<file path="src/rtl/mult_div_sequencer.sv">
// Multi-cycle HI/LO multiply/divide sequencer: IDLE -> CALC (DATA_W steps) -> FIX (2 cycles).
// The FIX state first sign-corrects the result, then commits it to hi/lo and pulses done.
// Optional feature macro: MD_DIV_EN adds the restoring-divide datapath and DIV/DIVU support.
module mult_div_sequencer #(
    parameter int unsigned DATA_W = 32
) (
    input  logic              clk,
    input  logic              rst_n,
    input  logic              start,
    input  logic [1:0]        md_op,
    input  logic [DATA_W-1:0] rs_val,
    input  logic [DATA_W-1:0] rt_val,
    input  logic              flush,
    input  logic              hi_we,
    input  logic              lo_we,
    input  logic [DATA_W-1:0] wdata,
    input  logic              hilo_rd,
    output logic [DATA_W-1:0] hi,
    output logic [DATA_W-1:0] lo,
    output logic              busy,
    output logic              stall,
    output logic              done
);

    localparam int unsigned CNT_W = (DATA_W > 1) ? $clog2(DATA_W) : 1;
    localparam int unsigned LAST  = DATA_W - 1;

    typedef enum logic [1:0] {IDLE, CALC, FIX} state_t;

    state_t              state;
    logic [CNT_W-1:0]    cnt;
    logic                fix_ph;
    logic [DATA_W-1:0]   m_reg;
    logic [DATA_W-1:0]   acc_hi;
    logic [DATA_W-1:0]   acc_lo;
    logic                neg_lo;

    logic                sgn;
    logic                rs_neg;
    logic                rt_neg;
    logic [DATA_W-1:0]   rs_mag;
    logic [DATA_W-1:0]   rt_mag;
    logic                accept;
    logic [DATA_W:0]     madd;
    logic [DATA_W-1:0]   step_hi;
    logic [DATA_W-1:0]   step_lo;
    logic [2*DATA_W-1:0] prod_fix;
    logic [DATA_W-1:0]   fix_hi;
    logic [DATA_W-1:0]   fix_lo;

`ifdef MD_DIV_EN
    logic                op_div;
    logic                neg_hi;
    logic                div0;
    logic [DATA_W:0]     dsh;
    logic [DATA_W:0]     ddiff;
    logic                dge;
`endif

    assign busy  = (state != IDLE);
    assign stall = busy & (start | hilo_rd);

    // operand magnitudes and op acceptance
    always_comb begin
        sgn    = ~md_op[0];
        rs_neg = sgn & rs_val[DATA_W-1];
        rt_neg = sgn & rt_val[DATA_W-1];
        rs_mag = rs_neg ? -rs_val : rs_val;
        rt_mag = rt_neg ? -rt_val : rt_val;
`ifdef MD_DIV_EN
        accept = start & ~flush & (state == IDLE);
`else
        accept = start & ~flush & (state == IDLE) & ~md_op[1];
`endif
    end

    // one iteration step: shift-add multiply, or restoring shift-subtract divide
    always_comb begin
        madd    = {1'b0, acc_hi} + (acc_lo[0] ? {1'b0, m_reg} : (DATA_W+1)'(0));
        step_hi = madd[DATA_W:1];
        step_lo = {madd[0], acc_lo[DATA_W-1:1]};
`ifdef MD_DIV_EN
        dsh   = {acc_hi, acc_lo[DATA_W-1]};
        ddiff = dsh - {1'b0, m_reg};
        dge   = (dsh >= {1'b0, m_reg});
        if (op_div) begin
            step_hi = dge ? ddiff[DATA_W-1:0] : dsh[DATA_W-1:0];
            step_lo = {acc_lo[DATA_W-2:0], dge};
        end
`endif
    end

    // two's-complement sign correction applied in the first FIX cycle
    always_comb begin
        prod_fix = neg_lo ? -{acc_hi, acc_lo} : {acc_hi, acc_lo};
        fix_hi   = prod_fix[2*DATA_W-1:DATA_W];
        fix_lo   = prod_fix[DATA_W-1:0];
`ifdef MD_DIV_EN
        if (op_div) begin
            fix_lo = div0 ? {DATA_W{1'b1}} : (neg_lo ? -acc_lo : acc_lo);
            fix_hi = neg_hi ? -acc_hi : acc_hi;
        end
`endif
    end

    // state machine, datapath registers and architectural HI/LO
    always_ff @(posedge clk or negedge rst_n) begin
        if (!rst_n) begin
            state  <= IDLE;
            cnt    <= '0;
            fix_ph <= 1'b0;
            m_reg  <= '0;
            acc_hi <= '0;
            acc_lo <= '0;
            neg_lo <= 1'b0;
            hi     <= '0;
            lo     <= '0;
            done   <= 1'b0;
`ifdef MD_DIV_EN
            op_div <= 1'b0;
            neg_hi <= 1'b0;
            div0   <= 1'b0;
`endif
        end else begin
            done <= 1'b0;
            if (flush) begin
                state  <= IDLE;
                cnt    <= '0;
                fix_ph <= 1'b0;
            end else begin
                case (state)
                    IDLE: begin
                        if (hi_we) hi <= wdata;
                        if (lo_we) lo <= wdata;
                        if (accept) begin
                            state  <= CALC;
                            cnt    <= '0;
                            acc_hi <= '0;
                            neg_lo <= rs_neg ^ rt_neg;
`ifdef MD_DIV_EN
                            op_div <= md_op[1];
                            neg_hi <= md_op[1] & rs_neg;
                            div0   <= md_op[1] & (rt_val == '0);
                            if (md_op[1]) begin
                                m_reg  <= rt_mag;
                                acc_lo <= rs_mag;
                            end else begin
                                m_reg  <= rs_mag;
                                acc_lo <= rt_mag;
                            end
`else
                            m_reg  <= rs_mag;
                            acc_lo <= rt_mag;
`endif
                        end
                    end
                    CALC: begin
                        acc_hi <= step_hi;
                        acc_lo <= step_lo;
                        cnt    <= cnt + CNT_W'(1);
                        if (cnt == CNT_W'(LAST)) begin
                            state <= FIX;
                            cnt   <= '0;
                        end
                    end
                    FIX: begin
                        if (!fix_ph) begin
                            acc_hi <= fix_hi;
                            acc_lo <= fix_lo;
                            fix_ph <= 1'b1;
                        end else begin
                            hi     <= acc_hi;
                            lo     <= acc_lo;
                            done   <= 1'b1;
                            fix_ph <= 1'b0;
                            state  <= IDLE;
                        end
                    end
                    default: state <= IDLE;
                endcase
            end
        end
    end

endmodule

</file>
<file path="config.mk">
export PLATFORM = asap7
export DESIGN_NAME = mult_div_sequencer
export DESIGN_NICKNAME = d
export VERILOG_FILES = /design/src/rtl/mult_div_sequencer.sv
export SDC_FILE = /design/constraint.sdc
export NUM_CORES = 1
export LEC_CHECK = 0
export BUFFER_PORTS_ARGS = -buffer_cell BUFx2_ASAP7_75t_R
export CAP_MARGIN = 20
export CELL_PAD_IN_SITES_DETAIL_PLACEMENT = 0
export CELL_PAD_IN_SITES_GLOBAL_PLACEMENT = 1
export CORE_MARGIN = 3
export CORE_UTILIZATION = 29
export CORNER = BC
export DETAILED_ROUTE_END_ITERATION = 8
export PLACE_DENSITY = 0.63
export SLEW_MARGIN = 10
export SYNTH_ARGS = -nofsm -noshare
export SYNTH_HDL_FRONTEND = slang
export SYNTH_SLANG_ARGS = --single-unit
</file>
<file path="constraint.sdc">
# times in ps, capacitances in fF
create_clock -name clk -period 605 [get_ports clk]
set_input_delay 181.5 -clock clk [delete_from_list [all_inputs] [get_ports clk]]
set_output_delay 181.5 -clock clk [all_outputs]
set_load 0.5 [all_outputs]
</file>
=== Word-level counts from Yosys, hierarchy flattened ===
Cells that the tools add are included.

* Bitwise logic cells: 11
* Add/subtract/negate cells: 5
* Reductions and logical operators: 12
* Muxes and demuxes: 31
* Equality and inequality tests: 12

{| class="wikitable"
|+ Operators with widths
! cell !! number
|-
| two-way mux 32 bit || 11
|-
| case mux 32 bit (3 select lines) || 2
|-
| case mux 32 bit (2 select lines) || 2
|-
| two-way mux 64 bit || 1
|-
| negator 32 bit || 2
|-
| negator 64 bit || 1
|-
| adder 32 x 32 -> 33 bit || 1
|-
| two-way mux 5 bit || 3
|-
| != test 2 bit, second input constant || 6
|-
| case mux 5 bit (2 select lines) || 1
|-
| != test 3 bit, second input constant || 3
|-
| two-way mux 2 bit || 4
|-
| AND reduction 4 bit || 2
|-
| AND 1 bit || 6
|-
| two-way mux 1 bit || 6
|-
| case mux 2 bit (3 select lines) || 1
|-
| AND reduction 3 bit || 2
|-
| nonzero test 2 bit || 3
|-
| nonzero test 3 bit || 2
|-
| adder 5 x 1 -> 5 bit, second input constant || 1
|-
| equality test 5 bit, second input constant || 1
|-
| AND reduction 5 bit || 1
|-
| NOT 1 bit || 3
|-
| equality test 2 x 1 -> 1 bit, second input constant || 1
|-
| 5 further kinds || 5
|}

* Flip-flop bits (word level): 170
* Input port bits: 105
* Word-level logic and storage cells: 81
* Output and inout port bits: 67

=== Depth between registers and ports, before layout ===
Gate-level depths: netlist (run 1).

* Depth in word-level cells: 7
* Mapped depth: 17
* Depth with buffers taken out: 12

=== Worst setup path after synthesis (run 1) ===
Ideal clock, no wire load.

* Path type: input port to flip-flop
* Start: in rs_val[4]
* End: reg m_reg[30]
* Path slack: 148.8 ps
* Cell stages on the path: 8
* Data required time: 590.3 ps
* Path buffers: 0
* Arrival: 441.5 ps
* Cell sequence: OR5x1 -> OR5x1 -> OR5x1 -> OR4x2 -> OR4x1 -> OA21x2 -> XOR2x2 -> OA21x2

* Longest elaborated chain between the ends: 2

{| class="wikitable"
|+ Ends and longest elaborated chain
! what !! line !! source
|-
| start, declared || 11 || <nowiki>input logic [DATA_W-1:0] rs_val,</nowiki>
|-
| negator 32 bit || 68 || <nowiki>rs_mag = rs_neg ? -rs_val : rs_val;</nowiki>
|-
| two-way mux 32 bit || 68 ||
|-
| end signal, assigned || 152 || <nowiki>m_reg <= rs_mag;</nowiki>
|-
| end, declared || 33 || <nowiki>logic [DATA_W-1:0] m_reg;</nowiki>
|}

No other way between the ends.
A chain may end at the register's enable or synchronous reset.

=== Worst setup path after layout (run 1) ===
* Start: in rt_val[3]
* End: reg acc_lo[31]

* Longest elaborated chain between the ends: 4

{| class="wikitable"
|+ Ends and longest elaborated chain
! what !! line !! source
|-
| start, declared || 12 || <nowiki>input logic [DATA_W-1:0] rt_val,</nowiki>
|-
| negator 32 bit || 69 || <nowiki>rt_mag = rt_neg ? -rt_val : rt_val;</nowiki>
|-
| two-way mux 32 bit || 69 ||
|-
| two-way mux 32 bit || 135 || <nowiki>if (accept) begin</nowiki>
|-
| case mux 32 bit (3 select lines) || 131 || <nowiki>case (state)</nowiki>
|-
| end signal, assigned || 153 || <nowiki>acc_lo <= rt_mag;</nowiki>
|-
| end signal, assigned || 159 || <nowiki>acc_lo <= step_lo;</nowiki>
|-
| end signal, assigned || 169 || <nowiki>acc_lo <= fix_lo;</nowiki>
|-
| end, declared || 35 || <nowiki>logic [DATA_W-1:0] acc_lo;</nowiki>
|}

No other way between the ends. The select of a mux whose other input is x is not followed.

==> qor.txt, run 1 <==
Clock sink count: 170
Core area: 693 sq um
Slowest stage delay, CP: 47 ps
Post-CTS Setup Bufs: 0
Pwr Total: 2.29 mW
Post-DP HPWL: 4860 microns
CTS Hold Bufs: 0
Die X: 32.5 microns
Net count, final: 1890
Buffers on Ports: 171
CP Cell Sequence: BUFx2, OR5x1, OR4x1, OR5x1, OR3x1, OR3x1, OR5x1, NAND2x1, AND4x1, AO221x1
Row count: 97
Endpoints failing setup: 0
Final Hold Fails: 0
CP required: 652 ps
RSZ-0062 raised after global routing: no
Max Freq: 2340 MHz
Post-route antenna net violation count: 0
Post-synthesis register bit count: 170
Setup TNS: 0 ps
Slew Limit Fails: 0
Number of global-route vias before repair: 13800
Initial Util: 29.4%
Final worst setup slack: 178 ps
# DRC: 0
Avg Inst Size Synth: 0.133 sq um
Mapped Cells: 1530
Endpoint class of the critical path: flop
Via count: 16000
Worst Path Buf+Inv: 1
Crit path max-delay family: simple AND/OR/NAND/NOR gates
GRT Total Usage: 6.96%
I/O pins: 172
Via-to-Cell Ratio: 7.84
Slowest CP cell: OR5x1
Flop-to-flop setup slack: 181 ps
Largest net degree at the start of global routing: 74
Crit share post-route: 70.6%
Post-synthesis cell area: 203 sq um
PostCTS Resize Cnt: 0
First drt pass iteration count: 4
RD Place Congestion: 0.582
PwrDens: 9930 nW/um^2
Setup WS pre-CTS: 119 ps
Worst skew pair latency: 69 ps
Post-synth top area share: 31.7%
H-tree levels: 4
Area contributors post-synth: DFFASRHQNx1 32%, XNOR2x2 7.5%, AOI21x1 6.0%
Sequential area share after synthesis: 31.7%
Status: completed
Cell Count, Final, Fillers Out: 2039
Root buffer cell: BUFx8
Total wire length: 6270 microns
Setup CP Type: input port to flop
Startpoint Class: input port
Max Cap Violations: 0
Cell variety after synth: 42
Synthesis-to-finish area growth: 13.6%
Clock slew at reported path FFs: 11 ps
Relative slew slack: 28.8%
First-pass GRT wire length: 8930 microns
Worst IR Drop VDD: 4410 uV
Ys async rst share: 100%
HP Class: flop to flop
Share of cells above drive strength 1: 38.6%
Die area: 1060 sq um
# diodes: 0
Drt wl/cell: 3.08 microns
Num CTS Buffers: 17
CTS tree: built
GR Overflow Total: 0
DP Cell Count: 2008
Cell mode on critical path: OR5x1
Main synth FF type: DFFASRHQNx1
Tmin final: 427 ps
Die Ht: 32.5 microns
Worst Path Max Fanout: 6
1st-iter DRT viols: 311
Leak: 132 nW
Worst Max-Slew Pin Slew: 228 ps
CP arrival: 474 ps
CTS Buffer Depth: 2
Clock Skew: 12.3 ps
Yosys top cell by area: DFFASRHQNx1
Synthesis Warnings: 1
## worst paths after layout
path | start | endpoint | depth (start not counted)
max | rt_val[3] | acc_lo[31] | 10
min | lo[24] | lo[24] | 1
max reg2reg | state[1] | acc_lo[0] | 9
min reg2reg | lo[24] | lo[24] | 1
max in group asynchronous | rst_n | neg_lo | 2
min in group asynchronous | rst_n | acc_lo[21] | 1
## stage by stage
stage	utilization, %	hold WS, ps	cell area (sq um)
floorplan	-	36.2	211
global placement	32.2	39.1	223
detailed placement	32.2	39.5	223
CTS	33.3	39.8	231
global route	33.3	40.5	231
finish	33.3	39.5	231
## Yosys cell counts (3+ instances only)
| master | instances |
|---|---|
| AOI22x1 | 4 |
| OR4x1 | 15 |
| OR2x2 | 24 |
| XNOR2x2 | 95 |
| AO22x1 | 8 |
| OAI21x1 | 17 |
| XOR2x2 | 52 |
| OA211x2 | 97 |
| AND4x1 | 38 |
| OR3x1 | 47 |
| AOI211x1 | 11 |
| OA21x2 | 84 |
| BUFx3 | 3 |
| MAJx2 | 15 |
| AO31x2 | 6 |
| BUFx2 | 118 |
| AND2x2 | 67 |
| INVx1 | 141 |
| NAND2x1 | 102 |
| AND5x1 | 14 |
| OA22x2 | 23 |
| AO32x1 | 26 |
| AND3x1 | 69 |
| AOI21x1 | 105 |
| OAI22x1 | 7 |
| DFFASRHQNx1 | 170 |
| AO21x1 | 77 |
| NOR2x1 | 47 |
| AO221x1 | 26 |
| OR5x1 | 6 |
## area by class of cell
| type | count | area (sq um) |
|---|---|---|
| sequential | 170 | 64.4 |
| tap | 243 | 7.09 |
| fill | 3366 | 462 |
| clock inverter | 9 | 1.34 |
| clock buffer | 22 | 6.30 |
| timing repair buffer | 188 | 14.4 |
| tie | 170 | 7.44 |
| multi-input combinational | 1096 | 124 |
| inverter | 141 | 6.17 |
## cells by family (layout without fill, tap and decap cells)
logic type               count (synthesis)  in the layout  share of synthesized area [%]
AO/OA/AOI/OAI                          500            500                           28.8
AND/OR/NAND/NOR                        433            433                           19.4
buffers and inverters                  263            360                           7.44
flip-flops                             170            170                           31.7
XOR/XNOR                               147            147                           11.6
adder cells (fa/ha/maj)                 16             16                           1.07
other                                    1            170                         0.0215
## layout by cell type, fill, tap and decap left out, types with 38 or more instances in the layout
master	n
NAND2x1	101
BUFx2	170
AO21x1	77
AND3x1	69
AOI21x1	105
XOR2x2	52
OR3x1	47
INVx1	141
NOR2x1	47
TIEHIx1	170
DFFASRHQNx1	170
XNOR2x2	95
OA211x2	97
AND4x1	38
AND2x2	67
OA21x2	84
## power breakdown
part	total (mW)	switching (mW)	internal, mW
Sequential	0.753	0.237	0.517
Combinational	1.03	0.449	0.576
Clock	0.515	0.205	0.310
Total	2.29	0.891	1.40
## layer usage
metal	up-vias	global-route usage (%)	routed length (microns)
M7	-	0	0
M6	0	0	0
M5	2	2.11	267
M4	128	2.98	633
M3	878	12.8	2810
M2	9215	16.2	2560
M1	5753	-	-
No activity file was read; power rests on OpenSTA's default activity.
==> run 2: changes to the inputs <==
--- a/config.mk
+++ b/config.mk
@@ -5,6 +5,7 @@
 export SDC_FILE = /design/constraint.sdc
 export NUM_CORES = 1
 export LEC_CHECK = 0
+export ABC_AREA = 1
 export BUFFER_PORTS_ARGS = -buffer_cell BUFx2_ASAP7_75t_R
 export CAP_MARGIN = 20
 export CELL_PAD_IN_SITES_DETAIL_PLACEMENT = 0
@@ -13,7 +14,7 @@
 export CORE_UTILIZATION = 29
 export CORNER = BC
 export DETAILED_ROUTE_END_ITERATION = 8
-export PLACE_DENSITY = 0.63
+export PLACE_DENSITY = 0.65
 export SLEW_MARGIN = 10
 export SYNTH_ARGS = -nofsm -noshare
 export SYNTH_HDL_FRONTEND = slang
==> constraint.sdc (replaced) <==
# times in ps, capacitances in fF
create_clock -name clk -period 340 [get_ports clk]
set_input_delay 102 -clock clk [delete_from_list [all_inputs] [get_ports clk]]
set_output_delay 102 -clock clk [all_outputs]
set_load 0.5 [all_outputs]
==> run 2 against run 1 <==
  * Worst setup slack got worse by 150 ps
  * Cell area rose by 20%
  * Register-to-register slack got worse by 160 ps
  * Cell count rose by 31%
  * Routed wire length rose by 18%
  * Global-route usage rose by 0.17 points
  * Die area rose by 16%
  * Utilization rose by 0.15 points
  * Total power rose by 140%
  * Non-clock buffer count rose by 32
==> qor.txt, run 2 <==
Post-route design area: 278 sq um (+20%)
CP Cell Sequence: BUFx6f, BUFx3, NOR2x1, AND2x4, NOR2x2, NAND2x2, NOR2x2, AND2x2, INVx1, OAI21x1, INVx1, AOI21x1, OAI21x1, AOI21x1
Core area: 828 sq um (+20%)
Buffers on Ports: 171 (unchanged)
CTS Hold Bufs: 0 (unchanged)
Avg Inst Size Synth: 0.118 sq um (-11%)
Register area: 64.4 sq um (unchanged)
Clock slew at reported path FFs: 13 ps (+2 ps)
Pwr Total: 5.61 mW (+140%)
Share of cells above drive strength 1: 24.7% (-14 points)
I/O pins: 172 (unchanged)
Synthesis-to-finish area growth: 13.9%
GR Overflow Total: 0 (unchanged)
1st-iter DRT viols: 389 (+25%)
Initial Util: 29.4% (+0.053 points)
Post-CTS Setup Bufs: 0 (unchanged)
CP arrival: 357 ps (-117 ps)
Relative slew slack: 49.0% (+20 points)
Row count: 106 (+9.3%)
CTS tree: built
Startpoint Class: flop
Synthesis Warnings: 1 (unchanged)
Post-route antenna net violation count: 0 (unchanged)
Top-count cell post-synth: INVx1
Most common cell after layout, fill and taps aside: INVx1
# DRC: 0 (unchanged)
Ys async rst share: 100% (unchanged)
Endpoint class of the critical path: flop
H-tree levels: 4 (unchanged)
Number of global-route vias before repair: 17300 (+25%)
Post-synth top area share: 26.4% (-5.2 points)
Total wire length: 7420 microns (+18%)
Final Hold Fails: 0 (unchanged)
Leak: 150 nW (+13%)
Worst Path Buf+Inv: 4 (+3)
Main synth FF type: DFFASRHQNx1
Setup TNS: 0 ps (unchanged)
# diodes: 0 (unchanged)
Yosys top cell by area: DFFASRHQNx1
Hold_sp: lo[10]
Net count, final: 2492 (+32%)
Sequential area share after synthesis: 26.4% (-5.2 points)
CTS Buffer Depth: 2 (unchanged)
Status: completed
Die Ht: 35.0 microns (+7.7%)
Slowest stage delay, CP: 49 ps (about the same)
Post-synthesis register bit count: 170 (unchanged)
Area of the multi-input gates: 157 sq um (+27%)
PostCTS Resize Cnt: 0 (unchanged)
Post-DP Area: 269 sq um (+20%)
Crit path max-delay family: simple AND/OR/NAND/NOR gates
Endpoints failing setup: 0 (unchanged)
Reg-to-Reg Start: acc_lo[0]
Fillers: 4095 (+22%)
PwrDens: 20200 nW/um^2 (+100%)
Root buffer cell: BUFx8
First-pass GRT wire length: 10700 microns (+20%)
RD Place Congestion: 0.601 (+3.3%)
Worst skew pair latency: 70 ps (+2 ps)
CP required: 382 ps (-271 ps)
Worst IR Drop VDD: 7380 uV (+67%)
Via-to-Cell Ratio: 7.22 (-7.9%)
Post-synthesis cell area: 244 sq um (+20%)
Clock sink count: 170 (unchanged)
Most frequent cells in the layout: 308 x INVx1, 286 x NOR2x1, 203 x AO21x1
HP Class: flop to flop
First drt pass iteration count: 4 (unchanged)
Post-synth top cells: 309 x INVx1, 287 x NOR2x1, 203 x AO21x1
Crit share post-route: 92.8%
Die area: 1220 sq um (+16%)
Mapped Cells: 2064 (+35%)
Largest net degree at the start of global routing: 60 (-19%)
Via count: 19200 (+20%)
Critical Path Start: acc_lo[0]
Tmin final: 315 ps
Num CTS Buffers: 17 (unchanged)
Cell variety after synth: 49 (+17%)
GRT Total Usage: 7.13% (+0.17 points)
Setup CP Type: flop to flop
Max Freq: 3170 MHz
Slew Limit Fails: 0 (unchanged)
Area contributors post-synth: DFFASRHQNx1 26%, NOR2x1 10%, AOI21x1 7.5%
Worst Max-Slew Pin Slew: 163 ps (-64.8 ps)
Worst Path Max Fanout: 14 (+8)
Slowest CP cell: DFFASRHQNx1
Max Cap Violations: 0 (unchanged)
Util after Layout: 33.5% (+0.15 points)
Clock Skew: 16.2 ps (+3.89 ps)
RSZ-0062 raised after global routing: no
Post-DP HPWL: 6130 microns (+26%)
Die X: 35.0 microns (+7.7%)
Drt wl/cell: 2.78 microns (-9.5%)
==> run 2: cell types whose count changed in the layout (fill, tap and decap cells not counted), moves of 36 or more <==
cell     before  now
AOI21x1     105  156
XNOR2x2      95    5
NOR2x2        0   43
AO21x1       77  203
NAND2x1     101  157
OA211x2      97   13
OAI21x1      17  112
OR3x1        47   11
NOR2x1       47  286
INVx1       141  308
==> run 2: stage by stage <==
stage	hold slack (ps)	setup slack, ps	cells
after global routing	38.9	17.6	2665
after global placement	38.4	10.6	2633
after detailed placement	38.4	9.75	2633
after CTS	38.6	34.0	2665
final	38.6	24.6	2665
after floorplan	36.9	44.4	2233
==> run 2: kinds of logic after synthesis <==
| family | count (synthesis) | share of synthesized area (%) |
|---|---|---|
| AOI/OAI and AO/OA | 589 | 26.0 |
| xor gates and xnor gates | 73 | 4.83 |
| adders and majority gates | 2 | 0.138 |
| buffers and inverters | 413 | 9.10 |
| DFF | 170 | 26.4 |
| other | 1 | 0.0179 |
| and+or+nand+nor | 816 | 33.5 |
==> run 2: power by group <==
part | internal, mW | switching (mW) | leakage (nW) | total [mW]
Sequential | 1.09 | 0.378 | 19.7 | 1.47
Clock | 0.515 | 0.406 | 7.01 | 0.921
Combinational | 1.23 | 2.00 | 123 | 3.23
Total | 2.83 | 2.78 | 150 | 5.61
==> run 2: layer usage <==
layer / vias to the layer above / share of wire, % / global-route usage (%) / wire length, microns
M4: 174 / 9.1 / 2.05 / 675
M1: 7147 / - / - / -
M2: 10900 / 38 / 15.9 / 2800
M6: 4 / 0 / 0 / 0
M7: - / 0 / 0 / 0
M3: 1059 / 48 / 14.2 / 3550
M5: 4 / 5.2 / 2.52 / 387
==> run 2: worst paths after layout <==
| path | end | slack, ps | depth (start not counted) |
|---|---|---|---|
| max | acc_hi[26] | 25 | 14 |
| min | lo[10] | 39 | 1 |
| max reg2reg | acc_hi[26] | 25 | 14 |
| min reg2reg | lo[10] | 39 | 1 |
| max in group asynchronous | hi[20] | 214 | 2 |
| min in group asynchronous | acc_lo[3] | 44 | 1 |
==> run 2: worst reg2reg max path, delay by kind of cell, from the launching register on <==
| family | cells | stage delay (ps) |
|---|---|---|
| DFF | 1 | 49 |
| buffers and inverters | 4 | 83 |
| and+or+nand+nor | 6 | 114 |
| AOI/OAI and AO/OA | 4 | 48 |
==> run 2: cell type report <==
| cell class | count | share of cell area (%) |
|---|---|---|
| Multi-Input combinational cell | 1480 | 56.6 |
| Sequential cell | 170 | 23.2 |
| Timing Repair Buffer | 220 | 6.25 |
| Inverter | 327 | 5.27 |
| Tap cell | 266 | 2.79 |
| Tie cell | 170 | 2.68 |
| Clock buffer | 18 | 2.00 |
| Clock inverter | 14 | 1.18 |
